===== src/rtl/regfile_wb_arbiter.sv =====
// Register-file write-port arbiter: pipeline writeback has priority, long-latency
// results queue in a small FIFO, drain into idle slots, and are squashed on WAW.
module regfile_wb_arbiter #(
    parameter int DEPTH = 4,
    parameter int AW    = 5,
    parameter int DW    = 32
) (
    input  logic                     cpu_clk_50M,
    input  logic                     cpu_rst_n,
    input  logic                     p_we,
    input  logic [AW-1:0]            p_wa,
    input  logic [DW-1:0]            p_wd,
    input  logic                     m_valid,
    input  logic [AW-1:0]            m_wa,
    input  logic [DW-1:0]            m_wd,
    output logic                     m_ready,
    input  logic [AW-1:0]            q_addr,
    output logic                     q_pending,
    output logic                     full,
    output logic [$clog2(DEPTH):0]   count,
    output logic                     we,
    output logic [AW-1:0]            wa,
    output logic [DW-1:0]            wd
);

    localparam int PW = $clog2(DEPTH);
    localparam logic [PW:0]   FULL_COUNT = (PW+1)'(DEPTH);
    localparam logic [PW:0]   CNT_ONE    = (PW+1)'(1);
    localparam logic [PW-1:0] PTR_ONE    = PW'(1);

    logic [PW-1:0]   wr_ptr;
    logic [PW-1:0]   rd_ptr;
    logic [DEPTH-1:0] ent_live;
    logic [AW-1:0]   ent_wa [DEPTH];
    logic [DW-1:0]   ent_wd [DEPTH];

    logic p_valid;
    logic push;
    logic pop;
    logic head_live;

    assign p_valid   = p_we && (p_wa != '0);
    assign full      = (count == FULL_COUNT);
    assign m_ready   = !full;
    // A handshake with m_wa==0 completes but stores nothing.
    assign push      = m_valid && m_ready && (m_wa != '0);
    assign pop       = !p_valid && (count != '0);
    assign head_live = ent_live[rd_ptr];

    // NOTE: every combinational output gets a default first, so no path leaves it unassigned (no latch).
    always_comb begin
        q_pending = 1'b0;
        for (int i = 0; i < DEPTH; i++) begin
            if (ent_live[i] && (ent_wa[i] == q_addr)) q_pending = 1'b1;
        end
        if (q_addr == '0) q_pending = 1'b0;
    end

    // Live bits double as occupancy for the pending query: cleared on pop or WAW squash.
    // NOTE: sequential state uses <= only, so every flop samples pre-edge values regardless of statement order.
    always_ff @(posedge cpu_clk_50M or negedge cpu_rst_n) begin
        if (!cpu_rst_n) begin
            ent_live <= '0;
        end else begin
            for (int i = 0; i < DEPTH; i++) begin
                if ((pop && (rd_ptr == PW'(i))) || (p_valid && (ent_wa[i] == p_wa)))
                    ent_live[i] <= 1'b0;
                if (push && (wr_ptr == PW'(i)))
                    ent_live[i] <= !(p_valid && (m_wa == p_wa));
            end
        end
    end

    // NOTE: payload storage is deliberately not reset; the live bits qualify it.
    always_ff @(posedge cpu_clk_50M) begin
        if (push) begin
            ent_wa[wr_ptr] <= m_wa;
            ent_wd[wr_ptr] <= m_wd;
        end
    end

    always_ff @(posedge cpu_clk_50M or negedge cpu_rst_n) begin
        if (!cpu_rst_n) begin
            wr_ptr <= '0;
            rd_ptr <= '0;
            count  <= '0;
        end else begin
            if (push) wr_ptr <= wr_ptr + PTR_ONE;
            if (pop)  rd_ptr <= rd_ptr + PTR_ONE;
            case ({push, pop})
                2'b10:   count <= count + CNT_ONE;
                2'b01:   count <= count - CNT_ONE;
                default: count <= count;
            endcase
        end
    end

    // A killed head is consumed silently; wa/wd keep their last written values.
    always_ff @(posedge cpu_clk_50M or negedge cpu_rst_n) begin
        if (!cpu_rst_n) begin
            we <= 1'b0;
            wa <= '0;
            wd <= '0;
        end else if (p_valid) begin
            we <= 1'b1;
            wa <= p_wa;
            wd <= p_wd;
        end else if (pop) begin
            we <= head_live;
            if (head_live) begin
                wa <= ent_wa[rd_ptr];
                wd <= ent_wd[rd_ptr];
            end
        end else begin
            we <= 1'b0;
        end
    end

endmodule


===== config.mk =====
export PLATFORM = ihp-sg13g2
export DESIGN_NAME = regfile_wb_arbiter
export DESIGN_NICKNAME = d
export VERILOG_FILES = /design/src/rtl/regfile_wb_arbiter.sv
export SDC_FILE = /design/constraint.sdc
export NUM_CORES = 1
export LEC_CHECK = 0
export BUFFER_PORTS_ARGS = -buffer_cell sg13g2_buf_1
export CAP_MARGIN = 20
export CORE_MARGIN = 20
export CORE_UTILIZATION = 40
export DETAILED_ROUTE_END_ITERATION = 7
export SYNTH_ARGS = -nofsm -noshare
export SYNTH_HDL_FRONTEND = slang
export SYNTH_SLANG_ARGS = --single-unit

===== constraint.sdc =====
create_clock -name cpu_clk_50M -period 2.1 [get_ports cpu_clk_50M]
set_clock_uncertainty 0.05 [all_clocks]
set_input_delay 0.21 -clock cpu_clk_50M [delete_from_list [all_inputs] [get_ports cpu_clk_50M]]
set_output_delay 0.21 -clock cpu_clk_50M [all_outputs]
set_load 0.02 [all_outputs]

# After elaboration in Yosys (flattened, before gate mapping)
# Memories as Yosys holds them, arrays and structs flattened.
# Cells that the tools add are included.
# W data, S select, Z words.
[word_totals]
register_bits = 49
mem_count = 2
ram_bits = 148
inputBits = 83
latchBits = 0
romBits = 0
[mem_list]
columns = ["memory", "words", "width", "rd", "rd_clocked_by_memory_dff", "write_ports", "line", "source"]
rows = [
  ["ent_wd", 4, 32, 1, 0, 1, "35", "logic [DW-1:0] ent_wd [DEPTH];"],
  ["ent_wa", 4, 5, 5, 0, 1, "34", "logic [AW-1:0] ent_wa [DEPTH];"],
]
[classes]
multipliers = 0
n_eq_ne = 18
add_sub_neg = 4
shift = 0
magnitude_cmp = 1
n_mux = 26
n_bitwise = 0
reduce_logical = 42
n_div = 0
[ops]
columns = ["cell", "count"]
rows = [
  ["$mux W32", 3],
  ["$eq A5 B5 Y1", 9],
  ["$logic_and A1 B1 Y1", 21],
  ["$mux W1", 18],
  ["$mux W5", 3],
  ["$reduce_bool A2 Y1", 7],
  ["$eq A2 B2 Y1 const B", 5],
  ["$reduce_bool A5 Y1", 2],
  ["$eq A2 B1 Y1 const B", 3],
  ["$pmux W3 S2", 1],
  ["$logic_not A5 Y1", 1],
  ["$add A2 B1 Y2 const B", 2],
  ["$logic_not A2 Y1", 2],
  ["$logic_or A1 B1 Y1", 4],
  ["$add A3 B1 Y3 const B", 1],
  ["$eq A3 B3 Y1 const B", 1],
  ["$logic_not A1 Y1", 3],
  ["$lt A2 B3 Y1 const B", 1],
  ["$reduce_bool A3 Y1", 1],
  ["$sub A3 B1 Y3 const B", 1],
  ["$bmux W1 S2", 1],
  ["$reduce_and A2 Y1", 1],
]

# Depth between registers and ports, before layout
# Gate-level depths: netlist of run 1.
[depth]
word_depth = 8
depth_mapped = 9
ltp_nobuf = 5

# Worst setup path after synthesis of run 1
# Ideal clock, no wire load.
[synth_path]
path_type = "register -> register"
startpoint = "reg count[0]"
endpoint = "mem ent_wa[2][4]"
arrival_time_ns = 1.112
period_less_slack_ns = 1.281
path_stages_with_launch = 9
path_buffers = 4
setup_time_ns = 0.118
t_required_ns = 1.932
slack_ns = 0.819
path_cell_list = "dfrbpq_1 > buf_8 > nor2_2 > a221oi_1 > buf_4 > nand3b_1 > buf_4 > buf_16 > mux2_1"
[synth_between]
elab_chain_cells = 6
[synth_rtl]
columns = ["element", "line", "source"]
rows = [
  ["from (decl)", "20", "output logic [$clog2(DEPTH):0] count,"],
  ["from (signal assigned)", "91", "2'b10: count <= count + CNT_ONE;"],
  ["from (signal assigned)", "92", "2'b01: count <= count - CNT_ONE;"],
  ["from (signal assigned)", "93", "default: count <= count;"],
  ["$eq A3 B3 Y1", "43", "assign full = (count == FULL_COUNT);"],
  ["$logic_not A1 Y1", "44", "assign m_ready = !full;"],
  ["$logic_and A1 B1 Y1 (2 in series)", "46", "assign push = m_valid && m_ready && (m_wa != '0);"],
  ["$mux W1", "76", "if (push) begin"],
  ["$mux W1 (not written as such)", "77", "ent_wa[wr_ptr] <= m_wa;"],
  ["to (decl)", "34", ""],
]
# No other way between the ends.

# Worst setup path after layout of run 1
[layout_path]
startpoint = "reg rd_ptr[1]"
endpoint = "reg wd[16]"
[layout_between]
elab_chain_cells = 4
word_cells_on_any_way = 8
[layout_rtl]
columns = ["element", "line", "source"]
rows = [
  ["from (decl)", "32", "logic [PW-1:0] rd_ptr;"],
  ["from (signal assigned)", "89", "if (pop) rd_ptr <= rd_ptr + PTR_ONE;"],
  ["$mem_v2 Z4 W32 or $bmux W1 S2 (tied branches)", "-", ""],
  ["$mux W32 or $mux W1 (tied branches)", "110, 48", ""],
  ["$mux W32 or $reduce_bool A2 Y1 (tied branches)", "-", ""],
  ["$mux W32 or $reduce_and A2 Y1 (tied branches)", "-", ""],
  ["to (signal assigned)", "107", "wd <= p_wd;"],
  ["to (signal assigned)", "112", "wd <= ent_wd[rd_ptr];"],
  ["to (decl)", "23", "output logic [DW-1:0] wd"],
]
# Parallel ways exist; a longest one is shown, timed or not. The select of a mux whose other input is x is not followed.
# A chain may end at the register's enable or synchronous reset.

==> results of run 1 <==
## flip-flops by register name, summed over array words and instances (netlist names)
register  cells
count         3
ent_live      4
ent_wa       20
ent_wd      128
rd_ptr        2
wa            5
wd           32
we            1
wr_ptr        2
## logic make-up after synthesis
kind of cell / after synthesis / share of synthesized area [%]
multiplexers: 254 / 30.39
XOR/XNOR: 52 / 4.273
flip-flops: 197 / 54.64
AND/OR/NAND/NOR: 59 / 3.400
buffers and inverters: 64 / 6.461
other: 1 / 0.04109
AO/OA/AOI/OAI: 14 / 0.8012
## cell usage in the layout, fill, tap and decap left out, drive strengths merged
cell type and count:
a21o 1, a21oi 2, a221oi 2, and2 4, and3 2, buf 242, dfrbpq 197, dlygate4sd3 13
inv 12, mux2 216, mux4 38, nand2 10, nand2b 2, nand3 8, nand3b 2, nand4 14
nor2 5, nor3 5, nor4 7, o21ai 9, tiehi 148, xnor2 21, xor2 31
## repair_timing
action / CTS / global route
setup buffers: 0 / 0
hold endpoints to repair: 26 / 3
hold buffers: 10 / 3
## metrics by stage
step	utilization, %	std cells	area, sq um	hold slack (ns)	setup slack (ns)
after detailed placement	44.54	924	19070	0.2565	0.2790
final	48.61	991	20810	0.02443	0.3779
after global placement	44.54	924	19070	0.2561	0.2921
after CTS	48.50	988	20770	0.00003006	0.2746
after global routing	48.61	991	20810	0.0002836	0.1935
after floorplan	-	788	18730	0.2291	0.8191
## metal layers
layer / global-route usage [%] / wire length [microns]
Metal5: 0 / 0
Metal2: 16.00 / 16330
Metal3: 11.49 / 14880
Metal4: 0 / 158
## path summary, 6_finish.rpt
| check | start | to | slack [ns] | cells past startpoint |
|---|---|---|---|---|
| hold reg to reg | ent_live[3]$_DFFE_PN0P_ | ent_live[3]$_DFFE_PN0P_ | 0.26 | 2 |
| hold / removal | m_wd[25] | ent_wd[1][25]$_DFFE_PP_ | 0.02 | 2 |
| setup / recovery | rd_ptr[1]$_DFFE_PN0P_ | wd[16]$_DFFE_PN0P_ | 0.38 | 6 |
| setup reg to reg | rd_ptr[1]$_DFFE_PN0P_ | wd[16]$_DFFE_PN0P_ | 0.38 | 6 |
| min in group asynchronous | cpu_rst_n | wd[27]$_DFFE_PN0P_ | 0.07 | 1 |
| max in group asynchronous | cpu_rst_n | wd[20]$_DFFE_PN0P_ | 1.34 | 3 |
## cell type report
type	count	area (sq um)
Fill cell	2356	22000
Sequential cell	197	9651
Multi-Input combinational cell	379	6864
Timing Repair Buffer	206	1657
Clock buffer	49	1504
Tie cell	148	1074
Inverter	7	38.10
Clock inverter	5	27.22
## where the power goes
part / switching (W) / internal [W] / total, W
Combinational: 0.00174 / 0.00280 / 0.00454
Sequential: 0.000808 / 0.00771 / 0.00852
Clock: 0.00115 / 0.00227 / 0.00342
Total: 0.00370 / 0.0128 / 0.0165
==> results.py, run 1 <==
metrics = {
    "route": {
        "first_pass_iters": 4,
        "ant_nets": 0,
        "vias": 5620,
        "via_per_inst": 5.671,
        "drtIter0Drc": 168,
        "drcViolationCount": 0,
        "routed_wl_mm": 31.37,
        "wl_per_cell_microns": 31.66,
    },
    "clocking": {
        "htreeDepth": 5,
        "cts_resized": 0,
        "clkLatencyLatePin_ns": 0.38,
        "cts-root-buf": "buf_8",
        "cts_buffers": 49,
        "cts_tree": "done",
        "clkTransAtPathRegs_ns": 0.03,
        "cts_sinks": 197,
        "clk_path_buf_depth": 3,
    },
    "sta": {
        "tightest_slew_ns": 0.4289,
        "slew_violations": 0,
        "setup_violations": 0,
        "period_minus_slack_ns": 1.722,
        "finalSetupTns_ns": 0,
        "drv_fanout": 1,
        "finalHoldViolCount": 0,
        "fmax_ghz": 0.5807,
        "rsz0062_at_grt": "no",
        "relSlewSlack_pct": 82.89,
        "fin_crit_sh_pct": 82.00,
    },
    "die": {
        "rows": 54,
        "ios": 127,
        "die_x_microns": 250.1,
        "nWellTaps": 0,
        "start_util_pct": 41.25,
        "core_sq_um": 42820,
        "die_area_sq_um": 62570,
        "die_h_microns": 250.1,
    },
    "global_routing": {
        "antenna_found_initial": 0,
        "grt_overflow_total": 0,
        "grt_max_degree": 17,
        "grt_usage_pct": 6.762,
        "grt_first_pass_wirelength_mm": 47.35,
        "grt_pass1_vias": 6439,
    },
    "worst_setup_path": {
        "crit_path_max_fanout": 8,
        "cp-start-kind": "flop",
        "cpMaxStageDelayCell": "dfrbpq_1",
        "cp_cell_sequence": "mux4_1, nand2_2, nand2_1, buf_1, buf_2, mux2_1",
        "path_buf_inv": 2,
        "path_delay_family": "buffers and inverters",
        "crit_type": "flop to flop",
        "worst_ep_required_time_ns": 2.31,
        "worstSetupEndpointType": "flop",
        "max_stage_delay_ns": 0.34,
        "worstPathArrival_ns": 1.93,
    },
    "final_layout": {
        "n_antenna_cell": 0,
        "syn_to_final_growth_pct": 17.84,
        "fin_nets": 1071,
        "drive_gt1_share_pct": 6.761,
    },
    "place": {
        "place_congestion": 0.5010,
        "place_hpwl_mm": 24.00,
        "port_buffers": 126,
    },
    "logic_synthesis": {
        "yosysSeqAreaShare_pct": 54.64,
        "ys_top_cells_by_area": "dfrbpq_1 55%, mux2_1 22%, mux4_1 8.2%",
        "ys_warn_count": 1,
        "yosysTopAreaCell": "dfrbpq_1",
        "ys_ff_latch": 197,
        "synth_commonest_cells": "216 x mux2_1, 197 x dfrbpq_1, 38 x mux4_1, 31 x xor2_1, 21 x xnor2_1",
        "yosys.cell_count.top_type": "mux2_1",
        "synth_ff_type": "dfrbpq_1",
        "synth_cells": 641,
        "syn_area_per_cell_sq_um": 27.56,
        "synth_top_area_share_pct": 54.64,
        "synthDistinctLibCells": 30,
        "synth.cell_area_sq_um": 17660,
    },
    "outcome": {
        "violations": "fanout limit",
        "status": "finished with violations",
    },
    "min_path": {
        "min_path_type": "input pin to flop",
    },
    "power": {
        "p_leak_nw": 1519,
        "vdd_drop_max_v": 0.006228,
        "power_density_nw_per_um2": 791.8,
        "p_total_w": 0.01648,
    },
    "flow_run": {
        "drv_cap": 0,
    },
}
No activity file was read; power rests on OpenSTA's default activity.
==> inputs of run 2 (changes only) <==
- clock period: 2.1 -> 1.6 ns (I/O delays scaled with it)
==> results.py, run 2 (synthesized netlist as in run 1, its figures left out) <==
metrics = {
    "power": {
        "p_leak_nw": 1478,
        "power_density_nw_per_um2": 1007,
        "vdd_drop_max_v": 0.009665,
        "p_total_w": 0.02192,
    },
    "final_layout": {
        "regMostFlops": "ent_wd",
        "final_util_pct": 50.87,
        "design_area_sq_um": 21780,
        "layout.cells.non_filler": 1051,
        "final_cell_mix": "216 x mux2_1, 195 x dfrbpq_1, 173 x buf_1",
        "reg.largest.list": "ent_wd: 128 flops, wd: 32 flops, ent_wa: 20 flops",
        "largest_register_ffs": 128,
        "final_common_cell": "mux2_1",
        "fillCellCount": 2302,
        "syn_to_final_growth_pct": 23.32,
        "regArea_sq_um": 9654,
        "n_antenna_cell": 0,
        "multi_input_area_sq_um": 6886,
        "drive_gt1_share_pct": 9.515,
        "fin_nets": 1131,
    },
    "route": {
        "drcViolationCount": 0,
        "vias": 5836,
        "wl_per_cell_microns": 31.01,
        "first_pass_iters": 4,
        "wl_metal4_microns": 215,
        "routed_wl_mm": 32.59,
        "wl_metal3_mm": 14.97,
        "ant_nets": 0,
        "wl_metal2_mm": 17.40,
        "drtIter0Drc": 215,
        "via_per_inst": 5.553,
    },
    "sta": {
        "fmax_ghz": 0.6714,
        "drv_fanout": 1,
        "setup_violations": 0,
        "slew_violations": 0,
        "tightest_slew_ns": 0.3791,
        "fin_crit_sh_pct": 93.10,
        "finalHoldViolCount": 0,
        "hold_ws_ns": 0.02311,
        "rsz0062_at_grt": "no",
        "period_minus_slack_ns": 1.490,
        "relSlewSlack_pct": 84.88,
    },
    "place": {
        "placedCellCount": 941,
        "place_hpwl_mm": 24.70,
        "place_congestion": 0.5027,
        "placed_area_sq_um": 19340,
        "port_buffers": 126,
    },
    "die": {
        "die_x_microns": 250.1,
        "die_area_sq_um": 62570,
        "core_sq_um": 42820,
        "rows": 54,
        "ios": 127,
        "start_util_pct": 41.25,
        "nWellTaps": 0,
        "die_h_microns": 250.1,
    },
    "worst_setup_path": {
        "r2r_setup_slack_ns": 0.17,
        "path_buf_inv": 1,
        "crit_type": "flop to output pin",
        "worst_ep_required_time_ns": 1.39,
        "cp_cell_sequence": "xor2_1, nor4_2, nand3_1, nand4_1, and2_1, buf_2",
        "max_stage_delay_ns": 0.22,
        "crit_path_max_fanout": 4,
        "cp-start-kind": "flop",
        "cpMaxStageDelayCell": "dfrbpq_2",
        "path_delay_family": "simple AND/OR/NAND/NOR gates",
        "worstSetupEndpointType": "output pin",
        "worstPathArrival_ns": 1.28,
    },
    "global_routing": {
        "metal4_usage_pct": 0.04905,
        "use_metal3_pct": 11.67,
        "use_metal2_pct": 16.80,
        "grt_first_pass_wirelength_mm": 49.23,
        "grt_pass1_vias": 6680,
        "antenna_found_initial": 0,
        "grt_usage_pct": 7.000,
        "grt_max_degree": 17,
        "grt_overflow_total": 0,
        "top_usage_layer": "Metal2",
    },
    "clocking": {
        "cts_sinks": 197,
        "clkLatencyLatePin_ns": 0.37,
        "clk_path_buf_depth": 3,
        "cts_buffers": 49,
        "htreeDepth": 5,
        "clkTransAtPathRegs_ns": 0.03,
        "cts_tree": "done",
        "cts-root-buf": "buf_8",
    },
    "flow_run": {
        "drv_cap": 0,
    },
    "outcome": {
        "status": "finished with violations",
        "violations": "fanout limit",
    },
    "min_path": {
        "min_path_type": "input pin to flop",
    },
}
-- run 2: cell types whose count changed in the layout (fill, tap and decap cells not counted), sizes merged --
cell	before	now
dlygate4sd3	13	52
buf	242	263
-- run 2: metrics by stage --
| step | TNS (ns) | setup WS [ns] |
|---|---|---|
| after floorplan | 0 | 0.3191 |
| after global placement | 0 | 0.02400 |
| after detailed placement | -0.02089 | -0.009574 |
| after CTS | 0 | 0.009343 |
| after global routing | 0 | 0.004436 |
| final | 0 | 0.1105 |
-- run 2: final timing paths --
| check | start | endpoint | depth (start not counted) |
|---|---|---|---|
| setup / recovery | ent_wa[0][0]$_DFFE_PP_ | q_pending | 6 |
| hold / removal | p_wd[16] | wd[16]$_DFFE_PN0P_ | 3 |
| setup reg to reg | count[0]$_DFFE_PN0P_ | ent_wd[2][2]$_DFFE_PP_ | 8 |
| hold reg to reg | wd[17]$_DFFE_PN0P_ | wd[17]$_DFFE_PN0P_ | 1 |
| max in group asynchronous | cpu_rst_n | wd[21]$_DFFE_PN0P_ | 3 |
| min in group asynchronous | cpu_rst_n | wd[0]$_DFFE_PN0P_ | 1 |
-- run 2: repair_timing --
action | in CTS | in global routing
pin swaps | 1 | 1
endpoints found under the hold margin | 147 | 0
setup buffers | 0 | 4
setup endpoints to repair | 2 | 70
hold buffers | 52 | 0
resized for setup | 1 | 4
-- run 2: per-layer routing --
metal   vias up  share of wire (%)
Metal5        -                  0
Metal1     3197                  -
Metal2     2606                 53
Metal4        0               0.66
Metal3       33                 46
-- run 2: where the power goes --
part	total, W	internal (W)	switching, W
combinational	0.00627	0.00383	0.00244
sequential	0.0112	0.0101	0.00104
clock	0.00448	0.00298	0.00150
-- run 2: tightest hold or removal path, delay by kind of cell --
| family | cells | cell delay (ns) |
|---|---|---|
| multiplexers | 2 | 0.17 |
| buffers and inverters | 1 | 0.05 |
-- run 2: area by class of cell --
| cell class | count | area share [%] |
|---|---|---|
| flip-flops and latches | 197 | 44.32 |
| multi-input cells | 379 | 31.61 |
| repair buffers | 266 | 11.93 |
| clock buffers | 49 | 6.905 |
| tie cells | 148 | 4.931 |
| inverters | 7 | 0.1749 |
| clock inverters | 5 | 0.1249 |
